==> src/rtl/start_stop_intr_gen.sv <==
// Start/stop window interrupt generator: synchronises start and NSTOP stop pulses,
// tracks enabled stop hits inside a start-opened window and raises a stretched active-low interrupt.

module start_stop_intr_gen_sync #(
    parameter int SYNC_STAGES = 2
) (
    input  logic clk,
    input  logic res_n,
    input  logic din,
    output logic strobe
);
    logic [SYNC_STAGES-1:0] sync;
    logic                   prev;

    // Strobe is registered so the rise shows up SYNC_STAGES cycles after sampling.
    always_ff @(posedge clk) begin
        if (!res_n) begin
            sync   <= '0;
            prev   <= 1'b0;
            strobe <= 1'b0;
        end else begin
            sync   <= {sync[SYNC_STAGES-2:0], din};
            prev   <= sync[SYNC_STAGES-1];
            strobe <= sync[SYNC_STAGES-1] & ~prev;
        end
    end
endmodule

module start_stop_intr_gen #(
    parameter int NSTOP       = 8,
    parameter int SYNC_STAGES = 2,
    parameter int TIMEOUT     = 255,
    parameter int INTR_LEN    = 60
) (
    input  logic             clk,
    input  logic             res_n,
    input  logic             startpulse,
    input  logic [NSTOP-1:0] stoppulse,
    input  logic [NSTOP-1:0] en_mask,
    output logic             intr_n,
    output logic [NSTOP-1:0] hit_mask,
    output logic             timeout_flag,
    output logic             overrun,
    output logic             busy
);
    localparam int TW = $clog2(TIMEOUT + 1);
    localparam int IW = $clog2(INTR_LEN + 1);
    localparam logic [TW-1:0] T_LAST = TW'(TIMEOUT - 1);
    localparam logic [IW-1:0] I_LAST = IW'(INTR_LEN - 1);

    typedef enum logic [1:0] {IDLE, ARMED, INTR} state_t;

    state_t           state, state_nxt;
    logic [NSTOP:0]   strobe;
    logic             start_stb;
    logic [NSTOP-1:0] stop_stb;
    logic [NSTOP-1:0] en_lat, en_nxt;
    logic [NSTOP-1:0] work, work_nxt;
    logic [NSTOP-1:0] hits;
    logic             done_all;
    logic [TW-1:0]    tcnt, tcnt_nxt;
    logic [IW-1:0]    icnt, icnt_nxt;
    logic [NSTOP-1:0] hit_nxt;
    logic             tflag_nxt;
    logic             overrun_nxt;

    // Lane NSTOP carries the start pulse, lanes 0..NSTOP-1 the stops.
    for (genvar g = 0; g <= NSTOP; g++) begin : g_lane
        start_stop_intr_gen_sync #(.SYNC_STAGES(SYNC_STAGES)) u_sync (
            .clk    (clk),
            .res_n  (res_n),
            .din    ((g == NSTOP) ? startpulse : stoppulse[g % NSTOP]),
            .strobe (strobe[g])
        );
    end

    assign start_stb = strobe[NSTOP];
    assign stop_stb  = strobe[NSTOP-1:0];
    assign hits      = work | (stop_stb & en_lat);
    assign done_all  = ((hits & en_lat) == en_lat);

    always_comb begin
        state_nxt   = state;
        en_nxt      = en_lat;
        work_nxt    = work;
        tcnt_nxt    = tcnt;
        icnt_nxt    = icnt;
        hit_nxt     = hit_mask;
        tflag_nxt   = timeout_flag;
        overrun_nxt = overrun | (start_stb && (state != IDLE));
        case (state)
            IDLE: begin
                if (start_stb) begin
                    state_nxt = ARMED;
                    en_nxt    = en_mask;
                    work_nxt  = '0;
                    tcnt_nxt  = '0;
                end
            end
            ARMED: begin
                work_nxt = hits;
                tcnt_nxt = tcnt + 1'b1;
                // All-stops-hit wins over a timeout landing in the same cycle.
                if (done_all || (tcnt == T_LAST)) begin
                    state_nxt = INTR;
                    hit_nxt   = hits;
                    tflag_nxt = ~done_all;
                    icnt_nxt  = '0;
                end
            end
            INTR: begin
                if (icnt == I_LAST) state_nxt = IDLE;
                else                icnt_nxt  = icnt + 1'b1;
            end
            default: state_nxt = IDLE;
        endcase
    end

    always_ff @(posedge clk) begin
        if (!res_n) begin
            state        <= IDLE;
            en_lat       <= '0;
            work         <= '0;
            tcnt         <= '0;
            icnt         <= '0;
            intr_n       <= 1'b1;
            hit_mask     <= '0;
            timeout_flag <= 1'b0;
            overrun      <= 1'b0;
            busy         <= 1'b0;
        end else begin
            state        <= state_nxt;
            en_lat       <= en_nxt;
            work         <= work_nxt;
            tcnt         <= tcnt_nxt;
            icnt         <= icnt_nxt;
            intr_n       <= (state_nxt != INTR);
            hit_mask     <= hit_nxt;
            timeout_flag <= tflag_nxt;
            overrun      <= overrun_nxt;
            busy         <= (state_nxt != IDLE);
        end
    end
endmodule

==> config.mk <==
export PLATFORM = ihp-sg13g2
export DESIGN_NAME = start_stop_intr_gen
export DESIGN_NICKNAME = d
export VERILOG_FILES = /design/src/rtl/start_stop_intr_gen.sv
export SDC_FILE = /design/constraint.sdc
export NUM_CORES = 1
export LEC_CHECK = 0
export ABC_AREA = 1
export BUFFER_PORTS_ARGS = -buffer_cell sg13g2_buf_4
export CORE_ASPECT_RATIO = 1.2
export CORE_MARGIN = 17
export CORE_UTILIZATION = 45
export CTS_CLUSTER_DIAMETER = 100
export DETAILED_ROUTE_END_ITERATION = 8
export PLACE_DENSITY = 0.76
export SLEW_MARGIN = 10
export SYNTH_ARGS = -nofsm -noshare
export SYNTH_HDL_FRONTEND = slang
export SYNTH_SLANG_ARGS = --single-unit
==> constraint.sdc <==
create_clock -name clk -period 1.3 [get_ports clk]
set_clock_uncertainty 0.05 [all_clocks]
set_input_delay 0.065 -clock clk [delete_from_list [all_inputs] [get_ports clk]]
set_output_delay 0.065 -clock clk [all_outputs]
set_load 0.03 [all_outputs]
Yosys cells after proc, flatten, opt, wreduce, memory -nomap -nowiden
Cells that the tools add are included.
{"block": "word_totals", "ff_bits": 80}
{"block": "classes", "add_sub_neg": 2, "n_eq_ne": 9, "mux": 10, "bitwise_logic": 23, "n_reduce_logical": 11}
{"cell": "8-bit case mux with 2 select lines", "count": 2}
{"cell": "8-bit bitwise AND", "count": 2}
{"cell": "6-bit 2-to-1 mux", "count": 2}
{"cell": "6-bit case mux with 2 select lines", "count": 1}
{"cell": "1-bit NOT", "count": 10}
{"cell": "1-bit bitwise AND", "count": 9}
{"cell": "8-bit by 1-bit adder with 8-bit output, second input constant", "count": 1}
{"cell": "8-bit == test", "count": 1}
{"cell": "8-bit == test, second input constant", "count": 1}
{"cell": "8-bit 2-to-1 mux", "count": 1}
{"cell": "8-bit bitwise OR", "count": 1}
{"cell": "2-bit nonzero test", "count": 4}
{"cell": "6-bit by 1-bit adder with 6-bit output, second input constant", "count": 1}
{"cell": "6-bit == test, second input constant", "count": 1}
{"cell": "2-bit 2-to-1 mux", "count": 3}
{"cell": "2-bit != test, second input constant", "count": 3}
{"cell": "2-bit case mux with 3 select lines", "count": 1}
{"cell": "2-bit AND reduction", "count": 3}
{"cell": "3-bit AND reduction", "count": 1}
{"cell": "2-bit by 1-bit == test with 1-bit output, second input constant", "count": 1}
{"cell": "2-bit == test, second input constant", "count": 1}
{"cell": "2-bit zero test", "count": 1}
{"cell": "2-bit by 1-bit != test with 1-bit output, second input constant", "count": 1}
{"cell": "1-bit logical AND", "count": 1}
{"cell": "2 further kinds", "count": 2}

Longest topological paths before layout
Gate-level depths: netlist (run 1).
{"block": "depth", "depth_word": 8, "depth_mapped": 11, "depth_no_buf": 11}

Cells and area by module
Synthesis (run 1) repeated with hierarchy kept, for this count alone.
{"block": "unflattened", "hier_cells": 384, "hier_area_um2": 6339.2}
{"mod": "start_stop_intr_gen", "n_inst": 1, "cells_per_inst": 267, "area_each_um2": 3955.1}
{"mod": "start_stop_intr_gen_sync", "n_inst": 9, "cells_per_inst": 13, "area_each_um2": 264.9}

Worst setup path after synthesis (run 1)
No wires, ideal clock.
{"block": "synth_timing", "kind": "flip-flop to flip-flop", "from": "register tcnt[5]", "to": "register icnt[1]", "setup_time_ps": 126, "arrival_ps": 830, "slack_ps": 294, "path_stages_with_launch": 9, "period_less_slack_ps": 1006, "path_cell_list": "dfrbpq_1 -> inv_1 -> nor3_1 -> nand3_1 -> nand2_1 -> nand2_2 -> buf_8 -> nand3_1 -> a21oi_1"}
{"block": "synth_between", "elab_chain_cells": 4}
{"item": "start, declared", "line": "61", "source": "logic [TW-1:0] tcnt, tcnt_nxt;"}
{"item": "start signal, assigned", "line": "135", "source": "tcnt <= tcnt_nxt;"}
{"item": "8-bit == test", "line": "104", "source": "if (done_all || (tcnt == T_LAST)) begin"}
{"item": "1-bit logical OR", "line": "104"}
{"item": "2-bit != test (no source line)"}
{"item": "3-bit AND reduction (no source line)"}
{"item": "end signal, assigned", "line": "136", "source": "icnt <= icnt_nxt;"}
{"item": "end, declared", "line": "62", "source": "logic [IW-1:0] icnt, icnt_nxt;"}
Every way passes these cells.
A chain may end at the register's enable or synchronous reset.

Worst setup path in the final report (run 1)
{"block": "layout_timing", "from": "register tcnt[5]", "to": "register hit_mask[4]"}
{"block": "layout_between", "elab_chain_cells": 3}
{"item": "8-bit == test", "line": "104"}
{"item": "1-bit logical OR", "line": "104"}
{"item": "2-bit AND reduction (no source line)"}
{"item": "end signal, assigned", "line": "138", "source": "hit_mask <= hit_nxt;"}
{"item": "end, declared", "line": "41", "source": "output logic [NSTOP-1:0] hit_mask,"}
Every way passes these cells.

==> results of run 1 <==
-- cell usage in the layout (no fill, tap or decap), types with 7 or more instances in the layout --
master and count:
nand2_1 80, o21ai_1 21, tiehi 80, buf_8 16, dlygate4sd3_1 20, inv_1 72
nor2b_1 7, nor2_1 27, buf_1 14, a22oi_1 10, dfrbpq_1 80, a21oi_1 24
nand3_1 19, buf_4 32
-- synthesized netlist by cell type (all sizes together) --
master / instances / share of area, %
nand3: 19 / 2.8
buf: 10 / 1.5
a221oi: 3 / 0.70
nand2b: 1 / 0.15
tiehi: 1 / 0.12
a21oi: 25 / 3.7
inv: 75 / 6.7
o21ai: 21 / 3.1
dfrbpq: 80 / 63
nand2: 85 / 10
nor2: 32 / 4.0
nor3: 4 / 0.59
nand4: 1 / 0.18
nor2b: 8 / 1.2
a22oi: 10 / 1.8
-- power breakdown --
part	internal, mW	switching (mW)
registers	3.40	0.0164
clock network	0.926	0.583
logic	0.106	0.128
total	4.43	0.728
-- sequential cells by signal (all words and copies together), names as in the netlist --
register / cells
g_lane.u_sync.sync: 18
g_lane.u_sync.prev: 9
g_lane.u_sync.strobe: 9
en_lat: 8
hit_mask: 8
tcnt: 8
work: 8
icnt: 6
state: 2
busy: 1
intr_n: 1
overrun: 1
timeout_flag: 1
-- worst max-delay path, delay by kind of cell (launching register included) --
kind                   cells  cell delay [ns]
buffers and inverters      2             0.20
DFF                        1             0.20
and+or+nand+nor            5             0.56
AOI/OAI and AO/OA          1             0.06
-- final cells by class --
type / count / area, µm²
clock buffer: 17 / 392
inverter: 75 / 417
multi-input combinational: 209 / 1770
sequential: 80 / 3920
fill: 696 / 5320
tie: 80 / 581
timing repair buffer: 67 / 896
-- through the flow --
stage	worst slack (ns)	area, µm²	power, mW
4_1_cts	0.0470	7960	5.21
3_3_place_gp	0.113	7240	3.64
3_5_place_dp	0.0545	7240	3.64
6_report	0.0953	7970	5.16
5_1_grt	0.00267	7970	5.36
2_1_floorplan	0.294	6770	3.57
-- kinds of logic after synthesis --
logic type | after synthesis | synth area share [%]
AND/OR/NAND/NOR | 150 | 19.2
buffers and inverters | 85 | 8.17
flip-flops | 80 | 63.3
AO/OA/AOI/OAI | 59 | 9.28
other | 1 | 0.117
-- timing repair --
| item | in CTS | in global routing |
|---|---|---|
| hold endpoints to repair | 32 | 0 |
| gates resized for setup | 0 | 3 |
| hold buffers | 20 | 0 |
| setup endpoints to repair | 0 | 8 |
-- worst paths after layout --
| kind | startpoint | end | slack, ns |
|---|---|---|---|
| max | tcnt[5] | hit_mask[4] | 0.1 |
| min | g_lane[2].u_sync.prev | g_lane[2].u_sync.strobe | 0.18 |
| min reg2reg | g_lane[2].u_sync.prev | g_lane[2].u_sync.strobe | 0.18 |
| max reg2reg | tcnt[5] | hit_mask[4] | 0.1 |
-- routing by layer --
metal	routed length, µm	GRT usage, %	part of all wire (%)
Metal4	257	0	2.9
Metal5	0	0	0
Metal2	5220	16.4	58
Metal3	3470	8.55	39
==> impl_results.md, run 1 <==
- Worst-path clk slew: 0.03 ns
- Die Height: 163 µm
- YS warnings: 1
- Failing checks: fanout limit
- CTS tree: built
- RSZ-0062 raised after global routing: false
- DIE WIDTH: 141 µm
- Max stage delay on crit path: 0.20 ns
- Worst hold margin: 0.181 ns
- Util after Layout: 60.0%
- Leak: 378 nW
- Layout cell share with drive strength beyond 1: 12.3%
- Starting Density: 46.6%
- Max FO, Critical Path: 8
- R2R depth: 8
- Postcts setup bufs: 0
- Final Non-Filler Cells: 528
- CTS H-tree lvls: 4
- Initial DRC count: 129
- Status: complete, but fails checks
- I/O Pins: 31
- Tap Cells: 0
- Vias per cell: 4.86
- TritonCTS Buffers: 17
- Period minus WS final: 1.20 ns
- First-pass GRT wire length: 15.4 mm
- Crit path kind: flop to flop
- Worst min path class: flop to flop
- Arrival time at the worst endpoint: 1.36 ns
- Largest net degree at the start of global routing: 17
- Post-route DRC violation count: 0
- Max-fanout violation count: 1
- Antenna violations before repair: 0
- DP HPWL: 6.73 mm
- Hold Crit Depth: 1
- Data required, critical path: 1.46 ns
- Clk Latency, worst-skew pair: 0.33 ns
- CP cell instances: inv_1 -> nor3_1 -> nand3_1 -> nand2_1 -> nand2_2 -> buf_2 -> nand2_1 -> a21oi_1
- Crit path top cell by count: nand2_1
- Max Cap Viol: 0
- Die area: 22900 µm²
- Mapped Area: 6190 µm²
- Setup crit start kind: flop
- Number of buffers added on ports: 30
- Final hold violations: 0
- Row count: 33
- WL per Instance: 16.9 µm
- Area Growth Syn to Fin: 28.7%
- Fmax: 830 MHz
- Slew HR: 92.4%
- Core area: 13300 µm²
- Synth unique cells: 23
- Setup TNS: 0 ns
- Worst Setup End Kind: flop
- Clock sinks: 80
- Slowest stage cell, crit path: dfrbpq_1
- Post-Place Cells: 491
- Final ANT Viol Nets: 0
- Peak supply drop: 8.87 mV
- Via Count: 2565
- GP Congestion: 0.473
- Setup violators final: 0
- Drt first pass iters: 4
- Final net count: 549
- PwrDens: 648 nW/µm²
- Antenna cells: 0
- Gr usage total: 6.02%
- Number of global-route vias before repair: 2647
- Flops & latches, synth: 80
- Sequential area share after synthesis: 63.3%
- Post-synthesis cell count: 375
- Clock buffer depth: 2
- Syn Area/Cell: 16.5 µm²
- Gr ovfl total: 0
- Final Max Tran Viols: 0
- Total Wirelength: 8.95 mm
- Slew @ Worst Pin: 0.192 ns
- Clk root buf: buf_4
- Final period utilization: 92.7%
(Power assumes the default switching activity.)
==> run 2: changes to the inputs <==
- CELL_PAD_IN_SITES_DETAIL_PLACEMENT: unset -> 1
- CELL_PAD_IN_SITES_GLOBAL_PLACEMENT: unset -> 1
- CORE_MARGIN: 17 -> 20
- PLACE_DENSITY: 0.76 -> 0.89
- SETUP_SLACK_MARGIN: unset -> 0.5
==> run 2 against run 1 <==
Against the previous run: largest power group unchanged; fmax fell by 6.0%; the run still ends with fanout limit unresolved; die area increased by 8.1%; cell area increased by 13%; wire length is 93% higher; highest routed layer is now Metal5; combinational power up 44%; worst setup slack worse by 0.076 ns; largest cell class unchanged; critical path type unchanged; critical path depth rose by 1; worst hold slack worse by 0.13 ns; sequential power about the same; register-to-register slack worse by 0.08 ns.
==> impl_results.md, run 2 (synthesis gave the netlist of run 1 again) <==
- Top reg by flops: g_lane.u_sync.sync
- Largest net degree at the start of global routing: 17 (unchanged)
- Clk Latency, worst-skew pair: 0.34 ns (about the same)
- Clk root buf: buf_4
- Cell area after layout: 8980 µm² (+13%)
- Max reg flops: 18 (unchanged)
- Antenna cells: 0 (unchanged)
- Layout cell share with drive strength beyond 1: 27.5% (+15 points)
- Number of global-route vias before repair: 3178 (+20%)
- Crit path kind: flop to flop
- Data required, critical path: 1.46 ns (about the same)
- Final net count: 602 (+9.7%)
- Leak: 261 nW (-31%)
- WL per Instance: 29.0 µm (+71%)
- Fmax: 781 MHz (-6.0%)
- Drt first pass iters: 4 (unchanged)
- Initial DRC count: 260 (+100%)
- Via Count: 3370 (+31%)
- Worst Setup End Kind: flop
- Area Growth Syn to Fin: 45.0%
- Gr ovfl total: 0 (unchanged)
- Status: complete, but fails checks
- CTS H-tree lvls: 4 (unchanged)
- Post-route DRC violation count: 0 (unchanged)
- Die Height: 169 µm (+3.7%)
- Place WS: 0.0670 ns (+0.0126 ns)
- Gr usage total: 8.16% (+2.1 points)
- DP HPWL: 8.19 mm (+22%)
- Worst min path class: input pin to flop
- Row count: 33 (unchanged)
- Final hold violations: 0 (unchanged)
- Die area: 24800 µm² (+8.1%)
- Slew HR: 91.0% (-1.4 points)
- Biggest regs: g_lane.u_sync.sync: 18 flops, g_lane.u_sync.prev: 9 flops, g_lane.u_sync.strobe: 9 flops
- Clock sinks: 80 (unchanged)
- DIE WIDTH: 147 µm (+4.3%)
- Failing checks: fanout limit
- Commonest non-fill, non-tap cell in the layout: tiehi
- Setup crit start kind: flop
- Slew @ Worst Pin: 0.227 ns (+0.0352 ns)
- RSZ-0062 raised after global routing: true
- Worst-path clk slew: 0.04 ns (about the same)
- Post-Place Cells: 495 (+0.81%)
- Vias per cell: 5.65 (+16%)
- Antenna violations before repair: 0 (unchanged)
- Total Wirelength: 17.3 mm (+93%)
- Tap Cells: 0 (unchanged)
- Setup slack after layout: 0.0191 ns (-0.0762 ns)
- Core area: 13300 µm² (unchanged)
- Period minus WS final: 1.28 ns (+0.0762 ns)
- Max Cap Viol: 0 (unchanged)
- TritonCTS Buffers: 17 (unchanged)
- GP Congestion: 0.491 (+3.8%)
- Max FO, Critical Path: 3 (-5)
- Final ANT Viol Nets: 0 (unchanged)
- Max-fanout violation count: 1 (unchanged)
- Final period utilization: 98.5% (+5.9 points)
- PwrDens: 618 nW/µm² (-4.6%)
- Commonest non-fill, non-tap cells in the layout: tiehi, buf_1, nand2_1
- Arrival time at the worst endpoint: 1.44 ns (+0.08 ns)
- Number of buffers added on ports: 30 (unchanged)
- I/O Pins: 31 (unchanged)
- Final Max Tran Viols: 0 (unchanged)
- Power consumption: 5.55 mW (+7.5%)
- Peak supply drop: 4.69 mV (-47%)
- First-pass GRT wire length: 22.0 mm (+43%)
- Final Non-Filler Cells: 596 (+13%)
- CTS tree: built
- Starting Density: 46.6% (unchanged)
- Placed Area: 7360 µm² (+1.6%)
- Setup violators final: 0 (unchanged)
- Clock buffer depth: 2 (unchanged)
## run 2: cell types whose count changed in the layout (fill, tap and decap cells not counted), sizes merged
cell	previous run	this run
buf	64	134
dlygate4sd3	20	18
## run 2: layout make-up
cell class,count,area [µm²]
Timing Repair Buffer,120,1520
Fill cell,862,4310
Multi-Input combinational cell,209,1940
Clock buffer,32,501
Tie cell,80,581
Inverter,75,472
Sequential cell,80,3970
## run 2: power by group
| part | internal, mW | switching [mW] |
|---|---|---|
| combinational | 0.145 | 0.192 |
| sequential | 3.41 | 0.0233 |
| clock | 1.06 | 0.727 |
## run 2: worst max-delay path, cell delays in order (launching register included)
cell,delay (ns)
dfrbpq_2,0.21
nand2_2,0.07
nor2_2,0.10
nand2_2,0.10
nor2_2,0.10
nand2_2,0.09
nor2_2,0.10
nor2_2,0.08
a22oi_1,0.16
nor2_2,0.09
## run 2: worst paths after layout
check | depth (start not counted) | to | slack, ns | from
setup / recovery | 9 | tcnt[6] | 0.02 | tcnt[1]
hold reg to reg | 1 | g_lane[3].u_sync.strobe | 0.18 | g_lane[3].u_sync.prev
hold / removal | 4 | g_lane[4].u_sync.strobe | 0.05 | res_n
setup reg to reg | 9 | tcnt[6] | 0.02 | tcnt[1]
## run 2: metal layers
metal / track usage (%) / vias up / routed length [µm]
Metal4: 0.335 / 6 / 1600
Metal2: 24.1 / 1621 / 9690
Metal5: 0 / - / 66
Metal1: - / 1583 / -
Metal3: 10.0 / 160 / 5920
## run 2: timing repair
action	in CTS	in global routing
setup buffers	25	26
endpoints found under the hold margin	21	0
pin swaps	12	26
resized for setup	34	64
setup endpoints to repair	43	53
hold buffers	18	0
## run 2: metrics by stage
stage | hold slack, ns | TNS (ns) | util [%]
after CTS | 0.00336 | 0 | 63.9
after detailed placement | 0.166 | 0 | 55.4
after global placement | 0.161 | 0 | 55.4
final | 0.0473 | 0 | 67.6
after floorplan | 0.0981 | 0 | -
after global routing | 0.0386 | -0.0498 | 67.6
==> run 3: changes to the inputs <==
- SYNTH_HIERARCHICAL: unset -> 1
==> run 3 against run 2 <==
Against the previous run: utilization rose by 2.2 points; global-route usage is 0.77 points higher; the run still ends with fanout limit unresolved; clock power increased by 2%.
==> impl_results.md, run 3 <==
- Status: complete, but fails checks
- Failing checks: fanout limit
- Mapped Area: 6340 µm² (+2.3%)
- CTS H-tree lvls: 4 (unchanged)
- Total Wirelength: 18.5 mm (+7.1%)
- Xor/xnor share of the synthesized area: 0% (unchanged)
- Period minus WS final: 1.30 ns (+0.0189 ns)
- Die Height: 170 µm (+0.89%)
- GP Congestion: 0.491 (unchanged)
- Final Max Tran Viols: 0 (unchanged)
- Share of the synthesized area in the top cell type: 61.8% (-1.4 points)
- Top post-synthesis cells by area: dfrbpq_1, nand2_1, inv_1
- CTS tree: built
- Top cells by count, synth: dfrbpq_1, inv_1, nand2_1, nor2_1, o21ai_1
- Post-synthesis compound-gate area fraction: 7.78% (-1.5 points)
- Core area: 13500 µm² (+1.4%)
- Post-synthesis mux area share: 0% (unchanged)
- DP HPWL: 8.41 mm (+2.8%)
- Worst Setup End Kind: flop
- CP bufs+invs: 3 (+3)
- Clock sinks: 80 (unchanged)
- Final period utilization: 100% (+1.5 points)
- Slowest stage cell, crit path: dfrbpq_2
- Gr ovfl total: 0 (unchanged)
- Data required, critical path: 1.46 ns (about the same)
- Antenna violations before repair: 0 (unchanged)
- Setup violators final: 0 (unchanged)
- Largest family of logic cells by synthesized area: simple AND/OR/NAND/NOR gates
- Top reg by flops: g_lane.u_sync/sync
- DIE WIDTH: 148 µm (+0.85%)
- Area of the multi-input gates: 2080 µm² (+7.1%)
- Power consumption: 5.69 mW (+2.5%)
- Top delay family on crit path: simple AND/OR/NAND/NOR gates
- Final ANT Viol Nets: 0 (unchanged)
- Setup crit start kind: flop
- Post-Place Cells: 500 (+1.0%)
- Simple-Gate Fraction of Synth Area: 20.7% (+1.5 points)
- Crit path top cell by count: nand2_2
- Biggest regs: g_lane.u_sync/sync: 18 flops, g_lane.u_sync/prev: 9 flops, g_lane.u_sync/strobe: 9 flops
- Clock buffer depth: 2 (unchanged)
- Util after Layout: 69.7% (+2.2 points)
- YS warnings: 12 (+11)
- Most used DFF post-synth: dfrbpq_1
- Synth unique cells: 24 (+4.3%)
- Sequential area share after synthesis: 61.8% (-1.4 points)
- RSZ-0062 raised after global routing: true
- WL per Instance: 30.4 µm (+4.8%)
- Drt first pass iters: 4 (unchanged)
- Cell area after layout: 9390 µm² (+4.6%)
- Syn Area/Cell: 16.5 µm² (about the same)
- TritonCTS Buffers: 17 (unchanged)
- CP cell instances: inv_2 -> nand3_1 -> nand2_1 -> nor2_2 -> nand2_2 -> nand2_2 -> nand2_2 -> buf_2 -> nand2_2 -> buf_8 -> nand2_2 -> nor2b_1
- Vias per cell: 5.73 (+1.3%)
- Setup crit start: work[1]
- Setup slack after layout: 0.000233 ns (-0.0189 ns)
- Via Count: 3489 (+3.5%)
- Final hold violations: 0 (unchanged)
- Starting Density: 47.1% (+0.46 points)
- Min-delay src: res_n
- Fmax: 769 MHz (-1.5%)
- Worst min path class: input pin to flop
- RR Startpoint: work[1]
- Max FO, Critical Path: 6 (+3)
- I/O Pins: 31 (unchanged)
- PwrDens: 606 nW/µm² (-2.0%)
- First-pass GRT wire length: 24.2 mm (+10%)
- Number of global-route vias before repair: 3252 (+2.3%)
- Die area: 25200 µm² (+1.7%)
- Initial DRC count: 241 (-7.3%)
- Commonest non-fill, non-tap cells in the layout: tiehi, buf_1, dfrbpq_1
- Max Cap Viol: 0 (unchanged)
- Area Growth Syn to Fin: 48.1%
- Post-route DRC violation count: 0 (unchanged)
- Clk root buf: buf_4
- Worst hold margin: 0.0626 ns (+0.0153 ns)
- Worst-path clk slew: 0.04 ns (about the same)
- Leak: 255 nW (-2.5%)
- Layout cell share with drive strength beyond 1: 35.0% (+7.5 points)
- Largest net degree at the start of global routing: 17 (unchanged)
- Place WS: 0.105 ns (+0.0377 ns)
- Max stage delay on crit path: 0.20 ns (about the same)
- Peak supply drop: 13.8 mV (+200%)
- Area leader, netlist: dfrbpq_1
- Fill cells: 856 (-0.70%)
- Slew HR: 90.7% (-0.30 points)
- Antenna cells: 0 (unchanged)
- Clk Latency, worst-skew pair: 0.35 ns (about the same)
- Tap Cells: 0 (unchanged)
- Count leader, synth: dfrbpq_1
- Max reg flops: 18 (unchanged)
- Placed Area: 7470 µm² (+1.5%)
- Row count: 33 (unchanged)
- Slew @ Worst Pin: 0.234 ns (+0.00746 ns)
- Gr usage total: 8.92% (+0.77 points)
- Post-synthesis cell count: 384 (+2.4%)
- Commonest non-fill, non-tap cell in the layout: tiehi
- Storage cell area: 3960 µm² (-0.27%)
- Final net count: 615 (+2.2%)
- Arrival time at the worst endpoint: 1.46 ns (+0.02 ns)
- Final Non-Filler Cells: 609 (+2.2%)
- Flops & latches, synth: 80 (unchanged)
- Setup TNS: 0 ns (unchanged)
- Number of buffers added on ports: 30 (unchanged)
- Crit path kind: flop to flop
- Max-fanout violation count: 1 (unchanged)
## run 3: changes by cell type in the layout (fill, tap and decap cells not counted), moves of 4 or more
cell,previous run,this run
nor2_2,13,27
nor2b_1,6,2
buf_2,9,14
nand2_1,65,37
dfrbpq_2,26,20
dfrbpq_1,54,60
nand2_2,20,30
inv_2,13,23
nor3_2,4,8
a21oi_1,13,7
nor2b_2,2,12
nor2_1,19,10
## run 3: worst reg2reg max path: cells and delay by family (launching register included)
kind | cells | stage delay, ns
flip-flops | 1 | 0.20
AND/OR/NAND/NOR | 9 | 0.68
buffers and inverters | 3 | 0.23
## run 3: timing repair
| action | in CTS | in global routing |
|---|---|---|
| setup buffers | 40 | 16 |
| hold endpoints to repair | 26 | 0 |
| hold buffers | 21 | 0 |
| pin swaps | 24 | 37 |
| cloned | 0 | 0 |
| resized for setup | 50 | 78 |
| endpoints found under the setup margin | 43 | 51 |
## run 3: final timing paths
| check | endpoint | slack, ns | cells past startpoint |
|---|---|---|---|
| setup / recovery | icnt[3] | 0.0002 | 12 |
| hold / removal | g_lane[2].u_sync/sync[1] | 0.06 | 5 |
| setup reg to reg | icnt[3] | 0.0002 | 12 |
| hold reg to reg | g_lane[4].u_sync/sync[1] | 0.21 | 2 |
## run 3: where the power goes
part	internal, mW	switching (mW)	total (mW)
clock	1.06	0.759	1.82
combinational	0.202	0.226	0.428
sequential	3.42	0.0296	3.45
## run 3: cell type report
type,count,area share [%]
Inverter,82,5.56
Clock buffer,32,5.33
Multi-Input combinational cell,205,22.1
Tie cell,80,6.18
Timing Repair Buffer,130,18.7
Sequential cell,80,42.1
## run 3: layer usage
| metal | wire length (µm) | GRT usage (%) | part of all wire (%) | vias to the layer above |
|---|---|---|---|---|
| Metal5 | 11 | 0 | 0.059 | - |
| Metal4 | 1830 | 0.259 | 9.9 | 2 |
| Metal3 | 6200 | 10.0 | 34 | 190 |
| Metal2 | 10500 | 27.7 | 57 | 1685 |
| Metal1 | - | - | - | 1612 |
## run 3: logic make-up after synthesis
family          after synthesis
flops                        80
other cells                  10
compound gates               51
simple gates                154
buf+inv                      89
